**src/rtl/tx_buf_pkg.sv**
```systemverilog
// Shared types and default sizing for the tx_word_buffer slice.
package tx_buf_pkg;

   localparam int TXBUF_WIDTH     = 16;
   localparam int TXBUF_DEPTH     = 8;
   localparam int TXBUF_FRAME_LEN = 4;

   // IDLE    | waiting for a stored word
   // SEND    | out_valid high for this single cycle
   // WAIT    | holding out_data until the transceiver reports done
   // CK_SEND | out_valid high for the frame checksum word
   // CK_WAIT | holding the checksum word until done
   typedef enum logic [2:0] {
      IDLE    = 3'd0,
      SEND    = 3'd1,
      WAIT    = 3'd2,
      CK_SEND = 3'd3,
      CK_WAIT = 3'd4
   } tx_state_e;

endpackage

```
**src/rtl/tx_word_buffer_sync_fifo.sv**
```systemverilog
// Single-clock FIFO storage for tx_word_buffer. Pointers carry one extra
// wrap bit so full and empty are told apart by the MSB.
module sync_fifo #(
   parameter int WIDTH = 16,
   parameter int DEPTH = 8
) (
   input  logic                     clk,
   input  logic                     rst,
   input  logic                     wr_en,
   input  logic [WIDTH-1:0]         wr_data,
   input  logic                     rd_en,
   output logic [WIDTH-1:0]         rd_data,
   output logic                     full,
   output logic                     empty,
   output logic [$clog2(DEPTH):0]   level
);

   localparam int AW = $clog2(DEPTH);

   logic [AW:0]      wr_ptr_q, wr_ptr_d;
   logic [AW:0]      rd_ptr_q, rd_ptr_d;
   logic [WIDTH-1:0] mem_q [DEPTH];
   logic             do_wr, do_rd;

   assign empty   = (wr_ptr_q == rd_ptr_q);
   assign full    = (wr_ptr_q[AW] != rd_ptr_q[AW]) &&
                    (wr_ptr_q[AW-1:0] == rd_ptr_q[AW-1:0]);
   assign level   = wr_ptr_q - rd_ptr_q;
   assign rd_data = mem_q[rd_ptr_q[AW-1:0]];

   // Next pointer values; requests are ignored when they cannot be honoured.
   always_comb begin
      do_wr    = wr_en && !full;
      do_rd    = rd_en && !empty;
      wr_ptr_d = wr_ptr_q + {{AW{1'b0}}, do_wr};
      rd_ptr_d = rd_ptr_q + {{AW{1'b0}}, do_rd};
   end

   // Pointer registers.
   always_ff @(posedge clk or posedge rst) begin
      if (rst) begin
         wr_ptr_q <= '0;
         rd_ptr_q <= '0;
      end else begin
         wr_ptr_q <= wr_ptr_d;
         rd_ptr_q <= rd_ptr_d;
      end
   end

   // Storage array; contents are don't-care until written.
   always_ff @(posedge clk) begin
      if (do_wr) begin
         mem_q[wr_ptr_q[AW-1:0]] <= wr_data;
      end
   end

endmodule

```
**src/rtl/tx_word_buffer.sv**
```systemverilog
// Elastic buffer between the core result port and the UART send port.
// Optional per-frame XOR checksum word is enabled by defining TXBUF_CKSUM_EN.
module tx_word_buffer
   import tx_buf_pkg::*;
#(
   parameter int WIDTH     = TXBUF_WIDTH,
   parameter int DEPTH     = TXBUF_DEPTH,
   parameter int FRAME_LEN = TXBUF_FRAME_LEN
) (
   input  logic                     clk,
   input  logic                     rst,
   input  logic [WIDTH-1:0]         in_data,
   input  logic                     in_valid,
   output logic                     in_ready,
   output logic                     in_done,
   output logic [WIDTH-1:0]         out_data,
   output logic                     out_valid,
   input  logic                     out_done,
   output logic                     overflow,
   output logic [$clog2(DEPTH):0]   level
);

   if (DEPTH < 2 || (DEPTH & (DEPTH - 1)) != 0 || FRAME_LEN < 1) begin : g_bad_cfg
      $error("tx_word_buffer: DEPTH must be a power of two >= 2 and FRAME_LEN >= 1");
   end

   tx_state_e        state_q, state_d;
   logic [WIDTH-1:0] out_data_q, out_data_d;
   logic             out_valid_q, out_valid_d;
   logic             in_done_q, in_done_d;
   logic             overflow_q, overflow_d;

   logic             fifo_rd_en;
   logic [WIDTH-1:0] fifo_rd_data;
   logic             fifo_full, fifo_empty;

`ifdef TXBUF_CKSUM_EN
   localparam int FCW = $clog2(FRAME_LEN + 1);
   logic [WIDTH-1:0] xor_q, xor_d;
   logic [FCW-1:0]   frame_cnt_q, frame_cnt_d;
`endif

   sync_fifo #(
      .WIDTH (WIDTH),
      .DEPTH (DEPTH)
   ) u_fifo (
      .clk     (clk),
      .rst     (rst),
      .wr_en   (in_valid),
      .wr_data (in_data),
      .rd_en   (fifo_rd_en),
      .rd_data (fifo_rd_data),
      .full    (fifo_full),
      .empty   (fifo_empty),
      .level   (level)
   );

   assign in_ready  = !fifo_full;
   assign in_done   = in_done_q;
   assign out_data  = out_data_q;
   assign out_valid = out_valid_q;
   assign overflow  = overflow_q;

   // Write-side status: acknowledge accepted words, latch dropped ones.
   always_comb begin
      in_done_d  = in_valid && !fifo_full;
      overflow_d = overflow_q || (in_valid && fifo_full);
   end

   // Send sequencer; out_valid is registered on entry to a send state.
   always_comb begin
      state_d     = state_q;
      out_data_d  = out_data_q;
      out_valid_d = 1'b0;
      fifo_rd_en  = 1'b0;
`ifdef TXBUF_CKSUM_EN
      xor_d       = xor_q;
      frame_cnt_d = frame_cnt_q;
`endif
      case (state_q)
         IDLE: begin
            if (!fifo_empty) begin
               fifo_rd_en  = 1'b1;
               out_data_d  = fifo_rd_data;
               out_valid_d = 1'b1;
               state_d     = SEND;
            end
         end
         SEND: state_d = WAIT;
         WAIT: begin
            if (out_done) begin
`ifdef TXBUF_CKSUM_EN
               if (frame_cnt_q == FCW'(FRAME_LEN - 1)) begin
                  out_data_d  = xor_q ^ out_data_q;
                  out_valid_d = 1'b1;
                  xor_d       = '0;
                  frame_cnt_d = '0;
                  state_d     = CK_SEND;
               end else begin
                  xor_d       = xor_q ^ out_data_q;
                  frame_cnt_d = frame_cnt_q + 1'b1;
                  state_d     = IDLE;
               end
`else
               state_d = IDLE;
`endif
            end
         end
`ifdef TXBUF_CKSUM_EN
         CK_SEND: state_d = CK_WAIT;
         CK_WAIT: begin
            if (out_done) begin
               state_d = IDLE;
            end
         end
`endif
         default: state_d = IDLE;
      endcase
   end

   // Control and output registers.
   always_ff @(posedge clk or posedge rst) begin
      if (rst) begin
         state_q     <= IDLE;
         out_data_q  <= '0;
         out_valid_q <= 1'b0;
         in_done_q   <= 1'b0;
         overflow_q  <= 1'b0;
      end else begin
         state_q     <= state_d;
         out_data_q  <= out_data_d;
         out_valid_q <= out_valid_d;
         in_done_q   <= in_done_d;
         overflow_q  <= overflow_d;
      end
   end

`ifdef TXBUF_CKSUM_EN
   // Running checksum and frame position.
   always_ff @(posedge clk or posedge rst) begin
      if (rst) begin
         xor_q       <= '0;
         frame_cnt_q <= '0;
      end else begin
         xor_q       <= xor_d;
         frame_cnt_q <= frame_cnt_d;
      end
   end
`endif

endmodule
```
**config.mk**
```make
export PLATFORM = asap7
export DESIGN_NAME = tx_word_buffer
export DESIGN_NICKNAME = d
export VERILOG_FILES = /design/src/rtl/tx_buf_pkg.sv /design/src/rtl/tx_word_buffer_sync_fifo.sv /design/src/rtl/tx_word_buffer.sv
export SDC_FILE = /design/constraint.sdc
export NUM_CORES = 1
export LEC_CHECK = 0
export ABC_AREA = 1
export BUFFER_PORTS_ARGS = -buffer_cell BUFx4_ASAP7_75t_R
export CORE_UTILIZATION = 45
export CORNER = TC
export DETAILED_ROUTE_END_ITERATION = 10
export PLACE_DENSITY = 0.63
export SLEW_MARGIN = 20
export SYNTH_ARGS = -nofsm -noshare
export SYNTH_HDL_FRONTEND = slang
export SYNTH_SLANG_ARGS = --single-unit
```
**constraint.sdc**
```tcl
# times in ps, capacitances in fF
create_clock -name clk -period 660 [get_ports clk]
set_input_delay 66 -clock clk [delete_from_list [all_inputs] [get_ports clk]]
set_output_delay 66 -clock clk [all_outputs]
set_load 3 [all_outputs]
```
# Word-level counts from Yosys, hierarchy flattened
# Memory sizes are Yosys's and may differ from the RTL's. A register that Yosys moved wholly into a read port is not among the register bits.
# Index checks and enable logic that the tools add are counted.
# Widths: inputs -> output; s select.
dict set report totals {
  reg_bits 14
  mem_count 1
  output_inout_bits 24
  elab_cells 35
  in_bits 20
  ram_bits 128
}
dict set report classes {
  n_eq_ne 7
  n_mux 7
  reduce_logical 10
  addsub 3
  bitwise_logic 1
}
# name depth word_bits rd rd_clocked_by_memory_dff wr line_no
set mem_list {}
lappend mem_list {u_fifo.mem_q 8 16 1 1 1 tx_word_buffer_sync_fifo.sv:22} ;# logic [WIDTH-1:0] mem_q [DEPTH];
# cell count
set op_table {}
lappend op_table {{$pmux 3 s3} 1}
lappend op_table {{$add 4x1->4} 2}
lappend op_table {{$mux 3} 2}
lappend op_table {{$eq 4x4->1} 1}
lappend op_table {{$logic_and 1x1->1} 4}
lappend op_table {{$mux 1} 4}
lappend op_table {{$ne 2x2->1 const B} 2}
lappend op_table {{$reduce_and 2->1} 2}
lappend op_table {{$sub 4x4->4} 1}
lappend op_table {{$eq 3x1->1 const B} 1}
lappend op_table {{$eq 3x2->1 const B} 1}
lappend op_table {{$eq 3x3->1} 1}
lappend op_table {{$logic_not 3->1} 1}
lappend op_table {{$logic_not 1->1} 2}
lappend op_table {{$logic_or 1x1->1} 1}
lappend op_table {{$ne 1x1->1} 1}
lappend op_table {{$not 1->1} 1}

# Depth between registers and ports, before layout
# Gate-level depths: netlist (run 1).
dict set report depth {
  ltp_word 6
  mapped_depth 9
  depth_no_buf 6
}

# Hierarchy
# Synthesis (run 1) repeated with hierarchy kept, for this count alone.
dict set report hier_totals {
  hier_cells 1089
  hier_area_um2 139.676
}
# module area_per_inst_um2 seq_area_each_um2 cells_each instances
set by_module_without_submodules {}
lappend by_module_without_submodules {sync_fifo 124.703 40.357 984 1}
lappend by_module_without_submodules {tx_word_buffer 14.974 7.961 105 1}

# Worst setup path after synthesis (run 1)
# OpenSTA, ideal clock, no wires.
dict set report synth_path {
  path_kind {flip-flop to output port}
  from {register u_fifo.rd_ptr_q[1]}
  to {output level[2]}
  slack_ps 320.7
  stages_incl_launch_ff 7
  t_arrival_ps 273.3
  t_required_ps 594.0
  n_path_buf 2
  path_cell_list {DFFASRHQNx1 -> INVx1 -> BUFx2 -> BUFx2 -> FAx1 -> FAx1 -> INVx1}
}
dict set report synth_via {
  elab_chain_len 1
}
# element line_no
set synth_lines {}
lappend synth_lines {{from (decl)} tx_word_buffer_sync_fifo.sv:21} ;# logic [AW:0] rd_ptr_q, rd_ptr_d;
lappend synth_lines {{from (signal assigned)} tx_word_buffer_sync_fifo.sv:46} ;# rd_ptr_q <= rd_ptr_d;
lappend synth_lines {{$sub 4x4->4} tx_word_buffer_sync_fifo.sv:28} ;# assign level = wr_ptr_q - rd_ptr_q;
lappend synth_lines {{to (decl)} tx_word_buffer.sv:20} ;# output logic [$clog2(DEPTH):0] level
# No other way between the ends.

# Final worst setup path (run 1)
dict set report layout_path {
  from {register u_fifo.rd_ptr_q[1]}
  to {output level[3]}
}
# The elaborated chain is that of the path after synthesis.

==> flow_summary.yaml, run 1 <==
drt:
  dr.first_iter.drc_count: 144
  drc: 0
  drt_pre_antenna_iters: 3
  dr_wl_m4_microns: 224
  wl_m2_microns: 1230
  routed_wl_microns: 2890
  wl_per_cell_microns: 2.38
  dr_wl_m3_microns: 1410
  antenna_left: 0
  routed_via_density: 7.25
  num_vias: 8804
timing:
  finClkSkew_ps: 7.36
  finalSetupTns_ps: 0
  period_share: 0.818
  setup_viol: 0
  hold-worst-slack_ps: 13.2
  report.final.slew_viol_count: 0
  fmax_ghz: 1.85
  slew_headroom: 0.286
  min_period_ps: 540
  worstMarginPinSlew_ps: 228
  grt_setup_unrepaired: "no"
  hold_viol: 0
setup_path:
  reg2reg_from: "u_fifo.rd_ptr_q[1]$_DFF_PP0_"
  slowest_delay_ps: 130
  crit_path_end_kind: "primary output"
  cp_common_cell: "FAx1"
  crit_path_max_fanout: 39
  cp.arrival_ps: 474
  startpoint: "u_fifo.rd_ptr_q[1]$_DFF_PP0_"
  start_kind: "flop"
  worstPathRequired_ps: 594
  crit_chain: "INVx3 > FAx1 > FAx1 > XOR2x2 > BUFx4"
  slowest_stage: "DFFASRHQNx1"
  criticalPathCategory: "flop to primary output"
synthesis:
  synth-async-reset-ratio: 0.185
  synth_top_area_share: 0.267
  syn_avg_cell_area_sq_um: 0.131
  synth_ff_type: "DFFHQNx1"
  ys_types: 22
  synthTopCellsByArea: "DFFHQNx1 27%, OAI21x1 16%, NAND3x1 15%, NAND2x1 10%, DFFASRHQNx1 7.9%"
  ys_warn_count: 1
  synth_area_sq_um: 140
  synth-seq-cells: 157
  ys_top_cells_by_count: "196 x OAI21x1, 164 x NAND2x1, 160 x INVx1"
  seq_area_frac_synth: 0.346
  synth.largest_area_cell: "DFFHQNx1"
  syn_inst: 1062
  synth_most_common_cell: "OAI21x1"
die:
  start_util: 0.460
  die_area_sq_um: 385
  fp.dieH_microns: 19.6
  rows: 64
  num_io_pins: 44
  core_area_sq_um: 303
  die_x_microns: 19.6
clocking:
  cts_setup_buffers: 0
  post_cts_resized: 0
  cts_tree: "done"
  cts_buffer_depth: 2
  cts.hold.buffers_added: 0
  path_clk_slew_ps: 16
  cts_buffers: 17
  insertion_delay_ps: 86
  clock-root-buffer: "BUFx4"
  cts.sinks: 157
  cts.htree.levels: 4
global_route:
  grt_pass1_vias: 7852
  grtUsageTotal: 0.0930
  grt_max_degree: 52
  grt_pass1_wl_microns: 4420
  grt_overflow: 0
power_and_ir_drop:
  power_frac_seq: 0.281
  total_power_mw: 2.00
  peakVddDrop_uv: 5590
  pwr-share-comb: 0.558
  p_per_area_mw_per_mm2: 13500
  switchingPower_mw: 0.911
  power.static_leakage_nw: 107
  p_clk_frac: 0.161
  power.share.switching: 0.454
  internal_power_mw: 1.09
finish:
  finalNetCount: 1095
  diodes: 0
  fin_area_sq_um: 149
  layout-drive-gt1-share: 0.159
  area_delta_synth_final_pct: 6.47
  finalNonFillerCells: 1214
min_path:
  min-delay-start: "in_valid"
  hold_path_class: "primary input to flop"
placed_design:
  hpwl_microns: 1720
  port_buffers: 43
  placed_cell_area_sq_um: 142
  placedCellCount: 1182
  routabilityCongestion: 0.544
run_status:
  status: "complete, no violations"
job:
  maxCapViolations: 0
registers in the layout, indices dropped and copies added, names as in the netlist:
name	flops
in_done	1
out_data	16
out_valid	1
overflow	1
state_q	2
u_fifo.mem_q	128
u_fifo.rd_ptr_q	4
u_fifo.wr_ptr_q	4
area by class of cell:
type                       instances  area [sq um]
clock buffer                      29          6.46
tap                              128          3.73
timing repair buffer              63          6.60
inverter                         162          7.19
tie                               29          1.27
fill                            1571           155
multi-input combinational        643          74.8
sequential                       157          48.3
clock inverter                     3         0.262
path summary, 6_finish.rpt:
path / endpoint / slack [ps] / cells past startpoint
worst max-delay path: level[3] / 120 / 5
worst min-delay path: overflow$_DFF_PP0_ / 13 / 3
worst max register to register: u_fifo.mem_q[5][5]$_DFFE_PP_ / 193 / 7
worst min register to register: overflow$_DFF_PP0_ / 56 / 1
max in group asynchronous: out_data[2]$_DFFE_PP0P_ / 603 / 3
min in group asynchronous: out_valid$_DFF_PP0_ / 21 / 3
logic make-up after synthesis:
group / share of synthesized area
AOI/OAI and AO/OA: 0.250
and+or+nand+nor: 0.266
buffers and inverters: 0.118
other: 0.000313
DFF: 0.346
adders and majority gates: 0.00292
xor gates and xnor gates: 0.0172
layout by cell type (no fill, tap or decap), types with 5 or more instances in the layout:
| master | Yosys | routed |
|---|---|---|
| BUFx24 | 0 | 5 |
| BUFx10 | 0 | 19 |
| DFFHQNx1 | 128 | 128 |
| INVx1 | 160 | 156 |
| INVx2 | 2 | 5 |
| OA21x2 | 49 | 49 |
| XOR2x2 | 11 | 11 |
| BUFx4 | 0 | 44 |
| BUFx6f | 17 | 8 |
| BUFx3 | 7 | 12 |
| OAI21x1 | 196 | 196 |
| NAND3x1 | 130 | 130 |
| AOI21x1 | 36 | 36 |
| TIEHIx1 | 1 | 29 |
| DFFASRHQNx1 | 29 | 29 |
| NOR2x1 | 11 | 11 |
| NAND2x1 | 164 | 164 |
| AO21x1 | 32 | 32 |
critical path, delay by kind of cell (launching register included):
kind	cells	cell delay, ps
adders and majority gates	2	91
buffers and inverters	2	122
xor gates and xnor gates	1	41
DFF	1	130
power groups by stage:
stage	Sequential (mW)	Clock, mW	Combinational [mW]
floorplan	0.559	0	1.03
global placement	0.574	0	1.12
detailed placement	0.575	0	1.12
CTS	0.564	0.325	1.13
global route	0.570	0.333	1.18
finish	0.564	0.322	1.12
routing by layer:
metal  up-vias  part of all wire  track usage
M1        3368                 -            -
M2        5050              0.43        0.231
M3         349              0.49        0.185
M4          37             0.078       0.0218
M5           0            0.0087       0.0126
M6           0                 0            0
M7           -                 0            0
through the flow:
| stage | setup slack (ps) | utilization |
|---|---|---|
| final | 120 | 0.490 |
| after global routing | 95.5 | 0.490 |
| after CTS | 113 | 0.490 |
| after detailed placement | 204 | 0.468 |
| after global placement | 202 | 0.467 |
| after floorplan | 321 | - |
Note: power is estimated with default switching activity, not from simulation.
==> inputs of run 2 (changes only) <==
Settings changed: ABC_AREA 1 to 0, PLACE_DENSITY 0.63 to 0.64.
Clock period 660 ps to 525 ps, I/O delays scaled along.
==> flow_summary.yaml, run 2 <==
timing:
  finalSetupTns_ps: 0
  setup_viol: 0
  report.final.slew_viol_count: 0
  finClkSkew_ps: 6.54
  min_period_ps: 426
  fmax_ghz: 2.35
  slew_headroom: 0.481
  period_share: 0.811
  worstMarginPinSlew_ps: 166
  hold_viol: 0
  grt_setup_unrepaired: "no"
global_route:
  grt_max_degree: 130
  grt_overflow: 0
  grt_pass1_wl_microns: 3420
  use_m3: 0.154
  top_usage_layer: "M2"
  grtUsageTotal: 0.0846
  grt_pass1_vias: 6475
  grt_use_m4: 0.0174
  grt_use_m2: 0.226
finish:
  fillers: 1295
  largest_reg_flops: 128
  final_util: 0.503
  layout-drive-gt1-share: 0.256
  diodes: 0
  layout.cells.most_common: "INVx1"
  area_delta_synth_final_pct: 8.79
  layout_common_cells: "160 x INVx1, 137 x AO21x1, 134 x AND3x1"
  finalNetCount: 942
power_and_ir_drop:
  pwr-share-comb: 0.487
  power.static_leakage_nw: 99.8
  internal_power_mw: 1.34
  power_frac_seq: 0.359
  switchingPower_mw: 0.727
  p_per_area_mw_per_mm2: 17100
  peakVddDrop_uv: 7450
  power.share.switching: 0.351
  p_clk_frac: 0.154
synthesis:
  synthSimpleGateAreaFrac: 0.185
  ys_types: 27
  ys_warn_count: 1
  synth_area_sq_um: 111
  synth-seq-cells: 157
  seq_area_frac_synth: 0.434
  synthTopCellsByArea: "DFFHQNx1 33%, AO21x1 11%, AND3x1 11%, DFFASRHQNx1 9.9%, INVx1 6.3%"
  synth-adder-area-share: 0.00366
  synth_comb_area_leader: "compound AO/OA/AOI/OAI gates"
  synth_compound_area_frac: 0.240
  synth_top_area_share: 0.335
  synth_most_common_cell: "INVx1"
  ys_top_cells_by_count: "160 x INVx1, 137 x AO21x1, 134 x AND3x1"
  synth_xor_area_frac: 0.0187
  syn_inst: 877
  synth-async-reset-ratio: 0.185
  syn_avg_cell_area_sq_um: 0.127
  synth_ff_type: "DFFHQNx1"
  synth.largest_area_cell: "DFFHQNx1"
drt:
  wl_m2_microns: 1030
  dr_wl_m3_microns: 991
  drc: 0
  dr.first_iter.drc_count: 199
  wl_per_cell_microns: 2.10
  drt_pre_antenna_iters: 4
  routed_wl_microns: 2200
  num_vias: 7351
  antenna_left: 0
  routed_via_density: 7.02
  dr_wl_m4_microns: 133
setup_path:
  worstPathRequired_ps: 473
  start_kind: "flop"
  cp.arrival_ps: 373
  slowest_delay_ps: 94
  criticalPathCategory: "flop to primary output"
  slowest_stage: "DFFASRHQNx1"
  crit_path_max_fanout: 64
  crit_chain: "XOR2x2 > OR4x1 > BUFx6f > BUFx4"
  crit_path_end_kind: "primary output"
clocking:
  clock-root-buffer: "BUFx4"
  cts.htree.levels: 4
  cts_tree: "done"
  path_clk_slew_ps: 15
  insertion_delay_ps: 84
  cts.sinks: 157
  cts_buffers: 17
  cts_buffer_depth: 2
min_path:
  hold_path_class: "primary input to flop"
job:
  maxCapViolations: 0
placed_design:
  port_buffers: 43
  hpwl_microns: 1420
  routabilityCongestion: 0.556
die:
  fp.dieH_microns: 17.7
  num_io_pins: 44
  core_area_sq_um: 241
  rows: 57
  die_x_microns: 17.7
  die_area_sq_um: 315
  start_util: 0.462
run_status:
  status: "complete, no violations"
-- run 2: cell types whose count changed in the layout (fill, tap and decap cells not counted), sizes merged, moves of 6 or more --
cell / delta
OA31: +16
NAND3: -130
OA211: +32
BUF: -13
AND3: +134
AOI21: -36
OA21: -17
XOR2: -6
AND4: +7
NOR2: -10
OAI21: -194
NAND2: -94
AO21: +145
-- run 2: logic make-up after synthesis --
logic type,Yosys count
flops,157
buf+inv,218
compound gates,259
other cells,1
fa+ha+maj,2
simple gates,227
xor+xnor,13
-- run 2: area by class of cell --
type	instances	area (sq um)	share of cell area
multi-input combinational	501	49.9	0.412
sequential	157	48.3	0.399
inverter	160	7.00	0.0577
timing repair buffer	54	6.24	0.0515
clock buffer	25	4.58	0.0378
tap	114	3.32	0.0274
tie	29	1.27	0.0105
clock inverter	7	0.598	0.00493
-- run 2: power groups by stage --
stage,registers (mW),clock network [mW],logic (mW)
final,0.744,0.319,1.01
after detailed placement,0.757,0,0.992
after global routing,0.753,0.333,1.06
after floorplan,0.742,0,0.910
after global placement,0.756,0,0.986
after CTS,0.745,0.322,0.996
-- run 2: per-layer routing --
layer	vias to the layer above	share of wire
M1	2936	-
M3	307	0.45
M6	0	0
M5	0	0.018
M2	4067	0.47
M4	41	0.061
M7	-	0
-- run 2: path summary, 6_finish.rpt --
path                                               from                      endpoint  slack [ps]  depth (start not counted)
setup / recovery           u_fifo.wr_ptr_q[1]$_DFF_PP0_                      in_ready          99                          4
hold / removal                                 in_valid            overflow$_DFF_PP0_           6                          3
setup reg to reg           u_fifo.wr_ptr_q[1]$_DFF_PP0_  u_fifo.rd_ptr_q[0]$_DFF_PP0_         125                          5
hold reg to reg                      overflow$_DFF_PP0_            overflow$_DFF_PP0_          56                          1
max in group asynchronous                           rst       out_data[8]$_DFFE_PP0P_         415                          6
min in group asynchronous                           rst  u_fifo.rd_ptr_q[3]$_DFF_PP0_          18                          4
-- run 2: timing repair --
action                                 in CTS  in global routing
hold buffers                                1                  2
endpoints found under the hold margin       1                  5
resized for setup                           0                  0
setup buffers                               0                  0
-- run 2: critical path: cells and delay by family (launching register included) --
kind                   cells  cell delay (ps)
flip-flops                 1               94
XOR/XNOR                   1               46
buffers and inverters      2               96
AND/OR/NAND/NOR            1               39
-- run 2: per-stage QoR --
stage | setup slack (ps) | cells | hold WS [ps] | area (sq um) | total power, mW
2_1_floorplan | 222 | 905 | 53.6 | 113 | 1.65
3_3_place_gp | 134 | 1008 | 55.7 | 115 | 1.74
3_5_place_dp | 129 | 1008 | 56.5 | 115 | 1.75
4_1_cts | 97.2 | 1041 | 3.39 | 120 | 2.06
5_1_grt | 83.4 | 1047 | 0.614 | 121 | 2.14
6_report | 99.5 | 1047 | 6.19 | 121 | 2.07
==> inputs of run 3 (changes only) <==
Settings changed: ABC_AREA 0 to 1, PLACE_DENSITY 0.64 to 0.66.
Clock period 525 ps to 390 ps, I/O delays scaled along.
==> flow_summary.yaml, run 3 (synthesized netlist as in run 1, its figures left out) <==
run_status:
  status: "complete, no violations"
placed_design:
  hpwl_microns: 1720
  routabilityCongestion: 0.550
  port_buffers: 43
  placed_cell_area_sq_um: 143
timing:
  hold-worst-slack_ps: 3.65
  finalSetupTns_ps: 0
  hold_viol: 0
  worstMarginPinSlew_ps: 181
  finClkSkew_ps: 5.63
  fmax_ghz: 2.69
  grt_setup_unrepaired: "no"
  slew_headroom: 0.436
  min_period_ps: 371
  report.final.slew_viol_count: 0
  period_share: 0.952
  setup_viol: 0
die:
  die_area_sq_um: 385
  start_util: 0.460
  die_x_microns: 19.6
  rows: 64
  fp.dieH_microns: 19.6
  num_io_pins: 44
  core_area_sq_um: 303
global_route:
  grt_overflow: 0
  grtUsageTotal: 0.0896
  grt_max_degree: 67
  grt_pass1_wl_microns: 4310
  grt_pass1_vias: 7937
drt:
  antenna_left: 0
  routed_via_density: 7.07
  routed_wl_microns: 2780
  wl_per_cell_microns: 2.23
  drc: 0
  drt_pre_antenna_iters: 3
  dr.first_iter.drc_count: 115
  num_vias: 8834
clocking:
  cts_tree: "done"
  clock-root-buffer: "BUFx4"
  insertion_delay_ps: 87
  path_clk_slew_ps: 17
  cts.sinks: 157
  cts_buffer_depth: 2
  cts_buffers: 17
  cts.htree.levels: 4
setup_path:
  cpLargestDelayFamily: "flip-flops"
  worstPathRequired_ps: 351
  crit_chain: "INVx4 > FAx1 > FAx1 > XOR2x2 > BUFx4"
  worst-path-buf-inv: 2
  cp.arrival_ps: 332
  crit_path_end_kind: "primary output"
  crit_path_max_fanout: 16
  cp_common_cell: "FAx1"
  slowest_stage: "DFFASRHQNx1"
  slowest_delay_ps: 78
  start_kind: "flop"
  criticalPathCategory: "flop to primary output"
power_and_ir_drop:
  internal_power_mw: 1.77
  power.share.switching: 0.467
  total_power_mw: 3.33
  switchingPower_mw: 1.56
  power_frac_seq: 0.283
  peakVddDrop_uv: 8870
  p_per_area_mw_per_mm2: 22100
  pwr-share-comb: 0.584
  p_clk_frac: 0.133
  power.static_leakage_nw: 109
finish:
  finalNetCount: 1131
  largest_reg_flops: 128
  layout_common_cells: "196 x OAI21x1, 164 x NAND2x1, 155 x INVx1"
  fin_area_sq_um: 151
  layout.cells.most_common: "OAI21x1"
  diodes: 0
  area_delta_synth_final_pct: 7.98
  layout-drive-gt1-share: 0.187
job:
  maxCapViolations: 0
min_path:
  hold_path_class: "primary input to flop"
## run 3: cell count changes in the layout (fill, tap and decap cells not counted), sizes merged, moves of 32 or more
cell,delta
NAND3,+130
NAND2,+94
AND3,-134
AO21,-145
BUF,+42
AOI21,+36
OA211,-32
OAI21,+194
## run 3: final cells by class
type	count	area, sq um
clock buffer	22	4.33
clock inverter	10	1.12
fill	1559	153
inverter	162	7.22
multi-input combinational	643	74.8
sequential	157	48.3
tap	128	3.73
tie	29	1.27
timing repair buffer	99	9.94
## run 3: final timing paths
kind                                         startpoint  depth (start not counted)                            end  slack [ps]
min                                         in_data[15]                          3  u_fifo.mem_q[1][15]$_DFFE_PP_           4
min reg2reg                          overflow$_DFF_PP0_                          1             overflow$_DFF_PP0_          56
min in group asynchronous                           rst                          5        out_data[9]$_DFFE_PP0P_          17
max in group asynchronous                           rst                          6   u_fifo.rd_ptr_q[1]$_DFF_PP0_         319
max reg2reg                u_fifo.rd_ptr_q[1]$_DFF_PP0_                          8   u_fifo.mem_q[0][0]$_DFFE_PP_          40
max                        u_fifo.rd_ptr_q[1]$_DFF_PP0_                          5                       level[3]          19
## run 3: worst min-delay path: stages
cell and delay (ps):
BUFx4 31, NAND3x1 20, NAND2x1 9
## run 3: power by group through the flow
stage	Combinational, mW	Sequential [mW]	Clock [mW]
finish	1.95	0.943	0.442
global placement	1.93	0.964	0
detailed placement	1.94	0.965	0
global route	2.04	0.953	0.459
floorplan	1.74	0.947	0
CTS	1.95	0.945	0.445
## run 3: timing repair
action | CTS | global route
resized for setup | 2 | 0
endpoints found under the hold margin | 97 | 7
hold buffers | 15 | 4
setup endpoints to repair | 2 | 2
setup buffers | 1 | 2
pin swaps | 0 | 0
## run 3: per-layer routing
layer	GRT usage	vias up	wire length (microns)
M5	0.0149	0	39
M6	0	0	0
M4	0.0192	28	207
M7	0	-	0
M1	-	3439	-
M2	0.220	5008	1170
M3	0.180	359	1360
## run 3: per-stage QoR
| stage | instances | setup WS (ps) | util |
|---|---|---|---|
| after global routing | 1250 | 1.48 | 0.497 |
| after CTS | 1242 | 3.46 | 0.495 |
| after global placement | 1194 | 62.5 | 0.473 |
| final | 1250 | 18.7 | 0.497 |
| after detailed placement | 1194 | 58.5 | 0.473 |
| after floorplan | 1090 | 68.0 | - |
